===== src/rtl/ecc_scrub_ctrl.sv =====
// Host-read / background-scrub sequencer around a shared external Hamming(71,64) decoder.
// Optional define HOST_WB_EN: host reads with a corrected error also write the repaired word back.
module ecc_scrub_ctrl #(
    parameter int ADDR_W       = 10,
    parameter int SCRUB_PERIOD = 1024,
    parameter int CNT_W        = 16,
    parameter int STARVE_MAX   = 4
) (
    input  logic              clk,
    input  logic              rst_n,
    input  logic              host_req_valid,
    output logic              host_req_ready,
    input  logic [ADDR_W-1:0] host_req_addr,
    output logic              host_resp_valid,
    output logic [63:0]       host_resp_data,
    output logic              host_resp_err,
    output logic              mem_en,
    output logic              mem_we,
    output logic [ADDR_W-1:0] mem_addr,
    output logic [70:0]       mem_wdata,
    input  logic [70:0]       mem_rdata,
    output logic [70:0]       dec_codeword,
    input  logic [63:0]       dec_data,
    input  logic [6:0]        dec_syndrome,
    output logic [63:0]       enc_data,
    input  logic [70:0]       enc_codeword,
    input  logic              scrub_en,
    output logic              scrub_pass_done,
    output logic [CNT_W-1:0]  corr_cnt,
    output logic [CNT_W-1:0]  uncorr_cnt,
    output logic [ADDR_W-1:0] last_err_addr
);

    localparam int TMR_W = $clog2(SCRUB_PERIOD);
    localparam int STV_W = (STARVE_MAX < 1) ? 1 : $clog2(STARVE_MAX + 1);

    typedef enum logic [2:0] {IDLE, RD, WAIT, DEC, RESP, WB} state_t;

    state_t             state_q, state_d;
    logic               is_scrub_q, is_scrub_d;
    logic [ADDR_W-1:0]  addr_q, addr_d;
    logic [70:0]        cw_q, cw_d;
    logic [63:0]        enc_data_q, enc_data_d;
    logic               scrub_pend_q, scrub_pend_d;
    logic [TMR_W-1:0]   timer_q, timer_d;
    logic [STV_W-1:0]   starve_q, starve_d;
    logic [ADDR_W-1:0]  scrub_addr_q, scrub_addr_d;
    logic               pass_done_q, pass_done_d;
    logic [CNT_W-1:0]   corr_cnt_q, corr_cnt_d;
    logic [CNT_W-1:0]   uncorr_cnt_q, uncorr_cnt_d;
    logic [ADDR_W-1:0]  last_err_addr_q, last_err_addr_d;
    logic               resp_valid_q, resp_valid_d;
    logic [63:0]        resp_data_q, resp_data_d;
    logic               resp_err_q, resp_err_d;
    logic               mem_en_q, mem_en_d;
    logic               mem_we_q, mem_we_d;
    logic [ADDR_W-1:0]  mem_addr_q, mem_addr_d;
`ifdef HOST_WB_EN
    logic               corr_q, corr_d;
`endif

    logic scrub_win, tmr_fire, syn_corr, syn_uncorr, scrub_done;

    // Scrub only jumps ahead of a waiting host once that host has had its quota.
    assign scrub_win  = scrub_pend_q && (!host_req_valid || starve_q == STV_W'(STARVE_MAX));
    assign tmr_fire   = scrub_en && (timer_q == TMR_W'(SCRUB_PERIOD - 1));
    assign syn_corr   = (dec_syndrome != 7'd0) && (dec_syndrome <= 7'd71);
    assign syn_uncorr = (dec_syndrome >= 7'd72);

    always_comb begin
        state_d         = state_q;
        is_scrub_d      = is_scrub_q;
        addr_d          = addr_q;
        cw_d            = cw_q;
        enc_data_d      = enc_data_q;
        scrub_pend_d    = scrub_pend_q;
        timer_d         = timer_q;
        starve_d        = starve_q;
        scrub_addr_d    = scrub_addr_q;
        pass_done_d     = 1'b0;
        corr_cnt_d      = corr_cnt_q;
        uncorr_cnt_d    = uncorr_cnt_q;
        last_err_addr_d = last_err_addr_q;
        resp_valid_d    = 1'b0;
        resp_data_d     = resp_data_q;
        resp_err_d      = resp_err_q;
        mem_en_d        = 1'b0;
        mem_we_d        = 1'b0;
        mem_addr_d      = mem_addr_q;
`ifdef HOST_WB_EN
        corr_d          = corr_q;
`endif
        scrub_done      = 1'b0;

        if (scrub_en) timer_d = tmr_fire ? '0 : timer_q + TMR_W'(1);

        case (state_q)
            IDLE: begin
                if (scrub_win) begin
                    state_d      = RD;
                    is_scrub_d   = 1'b1;
                    addr_d       = scrub_addr_q;
                    starve_d     = '0;
                    scrub_pend_d = 1'b0;
                    mem_en_d     = 1'b1;
                    mem_addr_d   = scrub_addr_q;
                end else if (host_req_valid) begin
                    state_d    = RD;
                    is_scrub_d = 1'b0;
                    addr_d     = host_req_addr;
                    if (scrub_pend_q) starve_d = starve_q + STV_W'(1);
                    mem_en_d   = 1'b1;
                    mem_addr_d = host_req_addr;
                end
            end
            RD:   state_d = WAIT;
            WAIT: begin
                cw_d    = mem_rdata;
                state_d = DEC;
            end
            DEC: begin
`ifdef HOST_WB_EN
                corr_d = syn_corr;
`endif
                if (syn_corr) begin
                    if (corr_cnt_q != '1) corr_cnt_d = corr_cnt_q + CNT_W'(1);
                    last_err_addr_d = addr_q;
                end
                if (syn_uncorr) begin
                    if (uncorr_cnt_q != '1) uncorr_cnt_d = uncorr_cnt_q + CNT_W'(1);
                    last_err_addr_d = addr_q;
                end
                if (!is_scrub_q) begin
                    state_d      = RESP;
                    resp_valid_d = 1'b1;
                    resp_data_d  = dec_data;
                    resp_err_d   = syn_uncorr;
                end else if (syn_corr) begin
                    state_d    = WB;
                    mem_en_d   = 1'b1;
                    mem_we_d   = 1'b1;
                    mem_addr_d = addr_q;
                    enc_data_d = dec_data;
                end else begin
                    state_d    = IDLE;
                    scrub_done = 1'b1;
                end
            end
            RESP: begin
                state_d = IDLE;
`ifdef HOST_WB_EN
                if (corr_q) begin
                    state_d    = WB;
                    mem_en_d   = 1'b1;
                    mem_we_d   = 1'b1;
                    mem_addr_d = addr_q;
                    enc_data_d = resp_data_q;
                end
`endif
            end
            WB: begin
                state_d    = IDLE;
                scrub_done = is_scrub_q;
            end
            default: state_d = IDLE;
        endcase

        // A timer expiry coinciding with a scrub grant must not be lost.
        if (tmr_fire) scrub_pend_d = 1'b1;

        if (scrub_done) begin
            scrub_addr_d = scrub_addr_q + ADDR_W'(1);
            pass_done_d  = &scrub_addr_q;
        end
    end

    always_ff @(posedge clk or negedge rst_n) begin
        if (!rst_n) begin
            state_q         <= IDLE;
            is_scrub_q      <= 1'b0;
            addr_q          <= '0;
            cw_q            <= '0;
            enc_data_q      <= '0;
            scrub_pend_q    <= 1'b0;
            timer_q         <= '0;
            starve_q        <= '0;
            scrub_addr_q    <= '0;
            pass_done_q     <= 1'b0;
            corr_cnt_q      <= '0;
            uncorr_cnt_q    <= '0;
            last_err_addr_q <= '0;
            resp_valid_q    <= 1'b0;
            resp_data_q     <= '0;
            resp_err_q      <= 1'b0;
            mem_en_q        <= 1'b0;
            mem_we_q        <= 1'b0;
            mem_addr_q      <= '0;
`ifdef HOST_WB_EN
            corr_q          <= 1'b0;
`endif
        end else begin
            state_q         <= state_d;
            is_scrub_q      <= is_scrub_d;
            addr_q          <= addr_d;
            cw_q            <= cw_d;
            enc_data_q      <= enc_data_d;
            scrub_pend_q    <= scrub_pend_d;
            timer_q         <= timer_d;
            starve_q        <= starve_d;
            scrub_addr_q    <= scrub_addr_d;
            pass_done_q     <= pass_done_d;
            corr_cnt_q      <= corr_cnt_d;
            uncorr_cnt_q    <= uncorr_cnt_d;
            last_err_addr_q <= last_err_addr_d;
            resp_valid_q    <= resp_valid_d;
            resp_data_q     <= resp_data_d;
            resp_err_q      <= resp_err_d;
            mem_en_q        <= mem_en_d;
            mem_we_q        <= mem_we_d;
            mem_addr_q      <= mem_addr_d;
`ifdef HOST_WB_EN
            corr_q          <= corr_d;
`endif
        end
    end

    assign host_req_ready  = rst_n && (state_q == IDLE) && !scrub_win;
    assign host_resp_valid = resp_valid_q;
    assign host_resp_data  = resp_data_q;
    assign host_resp_err   = resp_err_q;
    assign mem_en          = mem_en_q;
    assign mem_we          = mem_we_q;
    assign mem_addr        = mem_addr_q;
    assign mem_wdata       = mem_we_q ? enc_codeword : '0;
    assign dec_codeword    = cw_q;
    assign enc_data        = enc_data_q;
    assign scrub_pass_done = pass_done_q;
    assign corr_cnt        = corr_cnt_q;
    assign uncorr_cnt      = uncorr_cnt_q;
    assign last_err_addr   = last_err_addr_q;

endmodule


===== config.mk =====
export PLATFORM = asap7
export DESIGN_NAME = ecc_scrub_ctrl
export DESIGN_NICKNAME = d
export VERILOG_FILES = /design/src/rtl/ecc_scrub_ctrl.sv
export SDC_FILE = /design/constraint.sdc
export NUM_CORES = 1
export LEC_CHECK = 0
export BUFFER_PORTS_ARGS = -buffer_cell BUFx2_ASAP7_75t_R
export CAP_MARGIN = 0
export CORE_ASPECT_RATIO = 2
export CORE_MARGIN = 1
export CORE_UTILIZATION = 25
export CORNER = WC
export CTS_BUF_LIST = BUFx2_ASAP7_75t_R BUFx4_ASAP7_75t_R BUFx8_ASAP7_75t_R
export DETAILED_ROUTE_END_ITERATION = 7
export MAX_ROUTING_LAYER = M5
export PLACE_DENSITY = 0.59
export REMOVE_ABC_BUFFERS = 1
export SLEW_MARGIN = 20
export SYNTH_ARGS = -nofsm -noshare
export SYNTH_HDL_FRONTEND = slang
export SYNTH_SLANG_ARGS = --single-unit

===== constraint.sdc =====
# times in ps, capacitances in fF
create_clock -name clk -period 1280 [get_ports clk]
set_input_delay 192 -clock clk [delete_from_list [all_inputs] [get_ports clk]]
set_output_delay 192 -clock clk [all_outputs]
set_load 0.5 [all_outputs]

==> results.py, run 1 <==
metrics = {
    "routing": {
        "wl_per_cell_um": 2.28,
        "wl_m3_um": 2960,
        "wl_m2_um": 1900,
        "maxUsedRoutingLayer": "M5",
        "drtIter0Drc": 201,
        "dr_total_vias": 14900,
        "vias_per_cell": 5.89,
        "wl_m4_um": 688,
        "drtPass1Iterations": 4,
        "drc_errors": 0,
        "routed_wirelength_um": 5770,
        "ant_nets": 0,
    },
    "sta": {
        "clock_skew_ps": 7.99,
        "hold_ws_ps": 77.7,
        "fin_setup_tns_ps": 0,
        "fmax_mhz": 1410,
        "tightest_slew_ps": 234,
        "finalWorstSetupSlack_ps": 570,
        "finalHoldViolCount": 0,
        "slew_headroom_pct": 26.9,
        "rsz0062_at_grt": "false",
        "period_share_pct": 55.5,
        "setup_violations": 0,
        "maxSlewViolCount": 0,
        "fin_crit_ps": 710,
    },
    "logic_synthesis": {
        "syn-instance-count": 1376,
        "synth_area_sq_um": 199,
        "avgSynthCellArea_sq_um": 0.144,
        "seq_area_frac_synth_pct": 56.1,
        "synth_area_leader_cell": "DFFASRHQNx1",
        "synth_cell_types": 31,
        "yosys-top-cells-area": "DFFASRHQNx1, AO21x1, AND2x2, INVx1, NOR2x1",
        "yosys_warnings": 1,
        "synth_top_area_share_pct": 56.1,
        "synth-seq-cells": 294,
    },
    "placement": {
        "port_buffers": 554,
        "place_ws_ps": 568,
        "hpwl_um": 4560,
        "place.gp.congestion": 0.662,
    },
    "power_and_ir_drop": {
        "p_total_mw": 0.990,
        "vdd_drop_max_mv": 1.19,
        "powerDensity_nw_per_um2": 3720,
        "leakage_nw": 2680,
    },
    "setup_path": {
        "r2r_slack_ps": 570,
        "cpMaxStageDelayCell": "DFFASRHQNx1",
        "critPathMaxStageDelay_ps": 127,
        "worstPathRequired_ps": 1366,
        "crit_path_max_fanout": 43,
        "arrival_ps": 796,
        "critPathLaunchType": "register",
        "end_kind": "register",
        "rr_worst_depth": 8,
        "r2r-end": "host_resp_data[1]$_DFFE_PN0P_",
        "worstPathCellList": "INVx1 -> AND3x1 -> BUFx2 -> NAND2x1 -> INVx3 -> BUFx2 -> AND2x2 -> AO21x1",
        "worstSetupPathType": "register to register",
        "r2r-start": "state_q[0]$_DFFE_PN0P_",
        "crit_top_cell": "BUFx2",
    },
    "clocking": {
        "clockBufferDepth": 3,
        "cts_buffers": 35,
        "postCtsSetupBuffers": 0,
        "hold_buffers": 0,
        "clkTransAtPathRegs_ps": 23,
        "cts.sinks": 294,
        "htreeDepth": 2,
        "clk_latency_ps": 120,
        "cts-resized-gates": 0,
        "cts_tree": "done",
        "clock-root-buffer": "BUFx8",
    },
    "final_layout": {
        "n_antenna_cell": 0,
        "drive_above_1_share_pct": 41.5,
        "fillers": 3722,
        "nets": 2437,
        "area_growth_syn_to_layout_pct": 33.9,
    },
    "flow_run": {
        "maxCapViolations": 0,
    },
    "grt": {
        "grt_pass1_vias": 14100,
        "grt-ovfl-total": 0,
        "grt_use_total_pct": 9.59,
        "grt_max_degree": 76,
        "grt_pass1_wl_um": 8410,
    },
    "floorplanning": {
        "design.die.area_sq_um": 919,
        "boundaryPins": 555,
        "core_sq_um": 789,
        "fp-row-count": 147,
        "die_h_um": 41.9,
        "start_util_pct": 25.2,
        "die_w_um": 21.9,
    },
    "worst_hold_path": {
        "hold_class": "input port to asynchronous set/reset pin",
    },
    "outcome": {
        "status": "completed",
    },
}
==> power breakdown <==
| group | internal, mW | total (mW) | switching [mW] |
|---|---|---|---|
| Combinational | 0.230 | 0.421 | 0.189 |
| Clock | 0.0939 | 0.169 | 0.0751 |
| Sequential | 0.342 | 0.399 | 0.0562 |
| Total | 0.666 | 0.990 | 0.321 |
==> cells in the final DEF, fill, tap and decap left out, types with 2 or more instances in the layout <==
master,synthesis,final
XOR2x2,14,14
NAND2x1,27,27
OR5x1,2,2
NAND3x1,2,2
OAI21x1,14,14
TIEHIx1,1,294
INVx4,0,3
AO31x2,2,2
BUFx2,67,573
AND2x2,212,212
BUFx10,0,2
BUFx8,0,42
OR4x1,22,22
AO21x1,214,214
XNOR2x1,4,4
BUFx5,0,7
AOI21x1,11,11
OR3x1,20,20
OA21x2,29,29
BUFx3,0,2
INVx3,0,5
OR2x2,12,12
INVx1,270,267
AO22x1,9,9
NOR2x1,96,96
DFFASRHQNx1,294,294
AND3x1,26,26
XNOR2x2,17,17
OR3x2,3,3
==> critical path, delay by kind of cell, from the launching register on <==
family | cells | cell delay [ps]
and+or+nand+nor | 3 | 148
DFF | 1 | 127
AOI/OAI and AO/OA | 1 | 26
buffers and inverters | 4 | 352
==> metrics by stage <==
stage | cell area (sq um) | instances | utilization (%)
after floorplan | 207 | 1601 | -
final | 266 | 2527 | 33.7
after global placement | 257 | 2465 | 32.6
after CTS | 266 | 2527 | 33.7
after detailed placement | 258 | 2467 | 32.7
after global routing | 266 | 2527 | 33.7
==> cell type report <==
type / instances / area [sq um] / share of cell area, %
sequential: 294 / 111 / 41.9
clock inverter: 6 / 0.481 / 0.181
timing repair buffer: 572 / 42.4 / 15.9
tie: 294 / 12.9 / 4.83
multi-input combinational: 743 / 70.4 / 26.5
inverter: 270 / 11.9 / 4.46
clock buffer: 54 / 8.12 / 3.05
tap: 294 / 8.57 / 3.22
==> metal layers <==
metal,global-route usage [%],up-vias
M5,2.20,0
M6,-,0
M4,3.32,173
M1,-,5579
M7,-,-
M3,16.4,967
M2,13.8,8153
==> logic make-up (layout without fill, tap and decap cells) <==
family | Yosys count | after routing | synth area share, %
AOI/OAI and AO/OA | 283 | 283 | 13.5
xor gates and xnor gates | 35 | 35 | 2.85
buffers and inverters | 338 | 902 | 8.47
DFF | 294 | 294 | 56.1
other | 1 | 294 | 0.0220
and+or+nand+nor | 425 | 425 | 19.1
==> registers in the layout (all words and copies together) (netlist names) <==
| signal | flops |
|---|---|
| host_resp_valid | 1 |
| last_err_addr | 10 |
| scrub_pass_done | 1 |
| host_resp_err | 1 |
| host_resp_data | 64 |
| mem_we | 1 |
| uncorr_cnt | 16 |
| corr_cnt | 16 |
| starve_q | 3 |
| is_scrub_q | 1 |
| mem_addr | 10 |
| state_q | 3 |
| scrub_pend_q | 1 |
| scrub_addr_q | 10 |
| enc_data | 64 |
| timer_q | 10 |
| dec_codeword | 71 |
| addr_q | 10 |
| mem_en | 1 |
==> synth_stat cells, drive strengths merged <==
| cell | instances |
|---|---|
| AOI21 | 11 |
| AND2 | 212 |
| NAND2 | 28 |
| AO31 | 2 |
| NAND3 | 2 |
| AND3 | 26 |
| OAI21 | 14 |
| AO22 | 9 |
| OR3 | 23 |
| DFFASRHQN | 294 |
| NOR3 | 1 |
| AND4 | 1 |
| NOR2 | 96 |
| AOI22 | 1 |
| XOR2 | 14 |
| AO21 | 214 |
| BUF | 68 |
| OA21 | 29 |
| TIEHI | 1 |
| OR5 | 2 |
| OA31 | 1 |
| OA211 | 1 |
| XNOR2 | 21 |
| OR4 | 22 |
| INV | 270 |
| OR2 | 12 |
| AO32 | 1 |
==> worst max-delay path by stage <==
stage,to,depth (start not counted),start
final,host_resp_data[1]$_DFFE_PN0P_,8,state_q[0]$_DFFE_PN0P_
after floorplan,host_resp_data[0]$_DFFE_PN0P_,6,state_q[0]$_DFFE_PN0P_
after detailed placement,host_resp_data[1]$_DFFE_PN0P_,8,state_q[0]$_DFFE_PN0P_
after CTS,host_resp_data[1]$_DFFE_PN0P_,8,state_q[0]$_DFFE_PN0P_
after global placement,state_q[0]$_DFFE_PN0P_,7,dec_syndrome[6]
after global routing,host_resp_data[1]$_DFFE_PN0P_,8,state_q[0]$_DFFE_PN0P_
Note: power is estimated with default switching activity, not from simulation.
==> run 2: changes to the inputs <==
--- a/config.mk
+++ b/config.mk
@@ -14,7 +14,7 @@
 export CTS_BUF_LIST = BUFx2_ASAP7_75t_R BUFx4_ASAP7_75t_R BUFx8_ASAP7_75t_R
 export DETAILED_ROUTE_END_ITERATION = 7
 export MAX_ROUTING_LAYER = M5
-export PLACE_DENSITY = 0.59
+export PLACE_DENSITY = 0.61
 export REMOVE_ABC_BUFFERS = 1
 export SLEW_MARGIN = 20
 export SYNTH_ARGS = -nofsm -noshare
==> constraint.sdc (replaced) <==
# times in ps, capacitances in fF
create_clock -name clk -period 618 [get_ports clk]
set_input_delay 92.7 -clock clk [delete_from_list [all_inputs] [get_ports clk]]
set_output_delay 92.7 -clock clk [all_outputs]
set_load 0.5 [all_outputs]
==> run 2 against run 1 <==
- non-clock buffer count increased by 141
- routed wire length increased by 4.2%
- sequential share of layout area decreased by 1.5 points
- sequential cell count unchanged
- die area unchanged
- first-iteration DRC count increased by 34%
- critical endpoint is now mem_wdata[29]
- highest routed layer unchanged
==> results.py, run 2 (same netlist as run 1, synthesis figures left out) <==
metrics = {
    "sta": {
        "fmax_mhz": 1690,
        "setup_violations": 0,
        "fin_crit_ps": 592,
        "rsz0062_at_grt": "false",
        "finalHoldViolCount": 0,
        "maxSlewViolCount": 0,
        "clock_skew_ps": 7.24,
        "tightest_slew_ps": 219,
        "fin_setup_tns_ps": 0,
        "period_share_pct": 95.7,
        "slew_headroom_pct": 31.6,
        "hold_ws_ps": 7.64,
    },
    "routing": {
        "ant_nets": 0,
        "dr_total_vias": 15700,
        "routed_wirelength_um": 6010,
        "drtIter0Drc": 270,
        "drtPass1Iterations": 5,
        "wl_per_cell_um": 2.26,
        "vias_per_cell": 5.88,
        "drc_errors": 0,
    },
    "setup_path": {
        "rr_worst_depth": 6,
        "end_kind": "output pin",
        "critPathLaunchType": "register",
        "crit_path_max_fanout": 37,
        "worstPathRequired_ps": 525,
        "worstSetupPathType": "register to output pin",
        "arrival_ps": 499,
        "r2r-end": "corr_cnt[11]$_DFFE_PN0P_",
        "r2r-start": "corr_cnt[1]$_DFFE_PN0P_",
        "r2r_slack_ps": 73,
    },
    "placement": {
        "place.gp.congestion": 0.676,
        "port_buffers": 554,
        "hpwl_um": 4730,
        "placed_area_sq_um": 258,
    },
    "grt": {
        "grt_use_total_pct": 10.0,
        "top_usage_layer": "M3",
        "grtUsagem2_pct": 14.4,
        "use_m4_pct": 3.13,
        "grt-ovfl-total": 0,
        "m3_usage_pct": 17.3,
        "grt_pass1_wl_um": 8820,
        "grt_pass1_vias": 15100,
        "grt_max_degree": 67,
    },
    "floorplanning": {
        "die_h_um": 41.9,
        "core_sq_um": 789,
        "design.die.area_sq_um": 919,
        "die_w_um": 21.9,
        "start_util_pct": 25.2,
        "fp-row-count": 147,
        "boundaryPins": 555,
    },
    "final_layout": {
        "fillers": 3637,
        "final_cell_mix": "BUFx2, DFFASRHQNx1, TIEHIx1",
        "n_antenna_cell": 0,
        "largest_reg_flops": 71,
        "nets": 2578,
        "final_common_cell": "BUFx2",
        "stdcell_area_sq_um": 276,
        "drive_above_1_share_pct": 44.9,
        "post-route-util_pct": 35.0,
        "area_growth_syn_to_layout_pct": 39.0,
    },
    "power_and_ir_drop": {
        "powerDensity_nw_per_um2": 7480,
        "p_total_mw": 2.07,
        "leakage_nw": 2820,
        "vdd_drop_max_mv": 2.07,
    },
    "clocking": {
        "cts.sinks": 294,
        "clock-root-buffer": "BUFx8",
        "clockBufferDepth": 3,
        "clk_latency_ps": 119,
        "cts_tree": "done",
        "cts_buffers": 35,
        "clkTransAtPathRegs_ps": 23,
        "htreeDepth": 2,
    },
    "outcome": {
        "status": "completed",
    },
    "flow_run": {
        "maxCapViolations": 0,
    },
    "worst_hold_path": {
        "hold_class": "input port to asynchronous set/reset pin",
    },
}
run 2: cell count changes in the layout (fill, tap and decap cells not counted):
cell / change
BUFx2: +134
BUFx5: -1
INVx2: +3
BUFx10: -2
INVx4: -2
BUFx6f: +4
BUFx8: +1
BUFx3: +1
run 2: worst max path at each step:
| stage | start | endpoint | slack [ps] |
|---|---|---|---|
| CTS | mem_we$_DFF_PN0_ | mem_wdata[26] | 26 |
| global route | mem_we$_DFF_PN0_ | mem_wdata[29] | 6 |
| finish | mem_we$_DFF_PN0_ | mem_wdata[29] | 26 |
| global placement | corr_cnt[1]$_DFFE_PN0P_ | corr_cnt[2]$_DFFE_PN0P_ | 91 |
| detailed placement | corr_cnt[1]$_DFFE_PN0P_ | corr_cnt[5]$_DFFE_PN0P_ | 78 |
| floorplan | state_q[0]$_DFFE_PN0P_ | host_resp_data[0]$_DFFE_PN0P_ | -495 |
run 2: area by class of cell:
cell class / count / area (sq um) / area share (%)
clock buffers: 50 / 7.93 / 2.87
repair buffers: 713 / 52.7 / 19.1
clock inverters: 7 / 0.481 / 0.174
flip-flops and latches: 294 / 111 / 40.3
inverters: 270 / 11.9 / 4.30
tie cells: 294 / 12.9 / 4.65
well taps: 294 / 8.57 / 3.10
multi-input cells: 743 / 70.4 / 25.5
run 2: power by group:
| part | internal (mW) | switching [mW] |
|---|---|---|
| clock | 0.192 | 0.155 |
| sequential | 0.709 | 0.117 |
| combinational | 0.487 | 0.403 |
| total | 1.39 | 0.675 |
run 2: what timing repair did:
action	in CTS	in global routing
hold endpoints to repair	166	5
resized for setup	0	0
hold buffers	127	5
setup buffers	0	0
run 2: routing by layer:
layer | routed length [um] | part of all wire [%]
M2 | 1960 | 33
M6 | 0 | 0
M3 | 3090 | 51
M5 | 265 | 4.4
M7 | 0 | 0
M4 | 693 | 12
run 2: stage by stage:
step	setup slack (ps)	std cells
floorplan	-495	1601
CTS	25.7	2660
detailed placement	78.2	2476
finish	26.5	2665
global route	6.03	2665
global placement	91.0	2476
run 2: worst max-delay path, cell delays in order, from the launching register on:
cell and delay [ps]:
DFFASRHQNx1 95, INVx2 84, BUFx5 97, AND2x2 56, BUFx2 32
==> run 3: changes to the inputs <==
--- a/config.mk
+++ b/config.mk
@@ -14,7 +14,7 @@
 export CTS_BUF_LIST = BUFx2_ASAP7_75t_R BUFx4_ASAP7_75t_R BUFx8_ASAP7_75t_R
 export DETAILED_ROUTE_END_ITERATION = 7
 export MAX_ROUTING_LAYER = M5
-export PLACE_DENSITY = 0.61
+export PLACE_DENSITY = 0.48
 export REMOVE_ABC_BUFFERS = 1
 export SLEW_MARGIN = 20
 export SYNTH_ARGS = -nofsm -noshare
==> run 3 against run 2 <==
- worst hold slack better by 3.7 ps
- via count is 0.76% lower
- highest routed layer unchanged
- largest cell class unchanged
- non-clock buffer count is 1 higher
- routed wire length increased by 0.90%
- count of clock-buffer cells in the layout rose by 2
==> results.py, run 3 (same netlist as run 1, synthesis figures left out) <==
metrics = {
    "outcome": {
        "status": "completed",
    },
    "final_layout": {
        "nets": 2580,
        "stdcell_area_sq_um": 277,
        "drive_above_1_share_pct": 45.0,
        "final_cell_mix": "BUFx2, DFFASRHQNx1, TIEHIx1",
        "largest_reg_flops": 71,
        "seq_area_sq_um": 111,
        "area_growth_syn_to_layout_pct": 39.4,
        "final_common_cell": "BUFx2",
        "fillers": 3849,
        "n_antenna_cell": 0,
        "multiInputGateArea_sq_um": 70.4,
    },
    "setup_path": {
        "r2r-start": "corr_cnt[0]$_DFFE_PN0P_",
        "end_kind": "output pin",
        "crit_end": "mem_wdata[10]",
        "worst-path-buf-inv": 3,
        "crit_path_start": "mem_we$_DFF_PN0_",
        "critPathLaunchType": "register",
        "path_depth": 4,
        "critPathMaxStageDelay_ps": 100,
        "worstSetupPathType": "register to output pin",
        "rr_worst_depth": 6,
        "r2r-end": "corr_cnt[11]$_DFFE_PN0P_",
        "cpMaxStageDelayCell": "BUFx3",
        "r2r_slack_ps": 72,
        "worstPathCellList": "INVx2 -> BUFx3 -> AND2x2 -> BUFx2",
        "arrival_ps": 490,
        "crit_path_max_fanout": 38,
        "crit_family": "buffers and inverters",
        "worstPathRequired_ps": 525,
    },
    "sta": {
        "fin_crit_ps": 583,
        "rsz0062_at_grt": "false",
        "finalHoldViolCount": 0,
        "clock_skew_ps": 9.26,
        "slew_headroom_pct": 31.1,
        "finalWorstSetupSlack_ps": 35.0,
        "maxSlewViolCount": 0,
        "setup_violations": 0,
        "fmax_mhz": 1720,
        "period_share_pct": 94.3,
        "tightest_slew_ps": 220,
    },
    "floorplanning": {
        "boundaryPins": 555,
        "die_w_um": 21.9,
        "die_h_um": 41.9,
        "fp-row-count": 147,
        "design.die.area_sq_um": 919,
        "start_util_pct": 25.2,
        "core_sq_um": 789,
    },
    "grt": {
        "grt-ovfl-total": 0,
        "grt_use_total_pct": 10.1,
        "grt_pass1_wl_um": 8870,
        "grt_max_degree": 68,
        "grt_pass1_vias": 14900,
    },
    "power_and_ir_drop": {
        "clock_power_share_pct": 17.4,
        "comb_power_share_pct": 42.9,
        "leakage_nw": 2830,
        "vdd_drop_max_mv": 1.97,
        "p_seq_share_pct": 39.8,
        "swShare_pct": 32.4,
        "powerDensity_nw_per_um2": 7500,
        "internal_power_mw": 1.40,
        "p_total_mw": 2.08,
        "p_sw_mw": 0.674,
    },
    "routing": {
        "drtPass1Iterations": 4,
        "wl_per_cell_um": 2.27,
        "vias_per_cell": 5.83,
        "drtIter0Drc": 334,
        "wl_m3_um": 3030,
        "drc_errors": 0,
        "routed_wirelength_um": 6070,
        "dr_total_vias": 15500,
        "ant_nets": 0,
        "wl_m2_um": 2180,
        "wl_m4_um": 610,
    },
    "clocking": {
        "clk_latency_ps": 120,
        "clock-root-buffer": "BUFx8",
        "clkTransAtPathRegs_ps": 23,
        "cts-resized-gates": 0,
        "htreeDepth": 2,
        "cts_buffers": 36,
        "clockBufferDepth": 3,
        "cts.sinks": 294,
        "cts_tree": "done",
    },
    "worst_hold_path": {
        "hold_class": "input port to register",
    },
    "placement": {
        "place.gp.congestion": 0.622,
        "place_ws_ps": 65.7,
        "placed_area_sq_um": 258,
        "hpwl_um": 4670,
        "port_buffers": 554,
    },
    "flow_run": {
        "maxCapViolations": 0,
    },
}
## run 3: cell count changes in the layout (fill, tap and decap cells not counted)
cell    previous run  this run
BUFx5              6         1
BUFx8             43        46
BUFx10             0         2
BUFx6f             4         6
INVx2              4         6
INVx3              5         3
BUFx3              3         4
## run 3: worst register-to-register path: stages (launching register included)
cell,delay (ps)
DFFASRHQNx1,118
OR4x1,84
OR4x1,90
OR4x1,77
NAND2x2,57
OR3x1,48
XNOR2x2,36
## run 3: worst min-delay path by stage
stage | startpoint | end | slack (ps) | depth (start not counted)
after floorplan | rst_n | addr_q[0]$_DFFE_PN0P_ | 64 | 0
after global routing | mem_rdata[44] | dec_codeword[44]$_DFFE_PN0P_ | 0.4 | 2
after global placement | last_err_addr[9]$_DFFE_PN0P_ | last_err_addr[9]$_DFFE_PN0P_ | 84 | 1
after CTS | rst_n | scrub_addr_q[9]$_DFFE_PN0P_ | 0.05 | 2
final | mem_rdata[44] | dec_codeword[44]$_DFFE_PN0P_ | 11 | 2
after detailed placement | last_err_addr[1]$_DFFE_PN0P_ | last_err_addr[1]$_DFFE_PN0P_ | 85 | 1
## run 3: area by class of cell
type                            instances  share of cell area (%)
Clock inverter                          7                   0.163
Tie cell                              294                    4.64
Inverter                              270                    4.29
Sequential cell                       294                    40.2
Clock buffer                           52                    3.03
Timing Repair Buffer                  714                    19.1
Multi-Input combinational cell        743                    25.4
Tap cell                              294                    3.10
## run 3: repair_timing
action                                 4_1_cts  5_1_grt
setup buffers                                0        0
hold buffers                               128        6
endpoints found under the hold margin      168        6
## run 3: per-layer routing
layer / share of wire [%] / vias to the layer above / track usage, %
M7: 0 / - / -
M5: 4.1 / 0 / 2.41
M2: 36 / 8595 / 15.6
M4: 10 / 199 / 3.09
M1: - / 5864 / -
M3: 50 / 891 / 16.6
M6: 0 / 0 / -
## run 3: power groups by stage
stage / sequential, mW / clock [mW] / combinational, mW
2_1_floorplan: 0.818 / 0 / 0.593
3_3_place_gp: 0.833 / 0 / 0.878
3_5_place_dp: 0.836 / 0 / 0.882
4_1_cts: 0.827 / 0.372 / 0.899
5_1_grt: 0.838 / 0.388 / 0.947
6_report: 0.825 / 0.361 / 0.890
## run 3: metrics by stage
step / util, % / hold WS [ps] / setup TNS [ps] / cells
2_1_floorplan: - / 64.5 / -86078 / 1601
3_3_place_gp: 32.7 / 84.0 / 0 / 2473
3_5_place_dp: 32.7 / 84.9 / 0 / 2473
4_1_cts: 35.0 / 0.0545 / 0 / 2660
5_1_grt: 35.1 / 0.386 / 0 / 2668
6_report: 35.1 / 11.4 / 0 / 2668
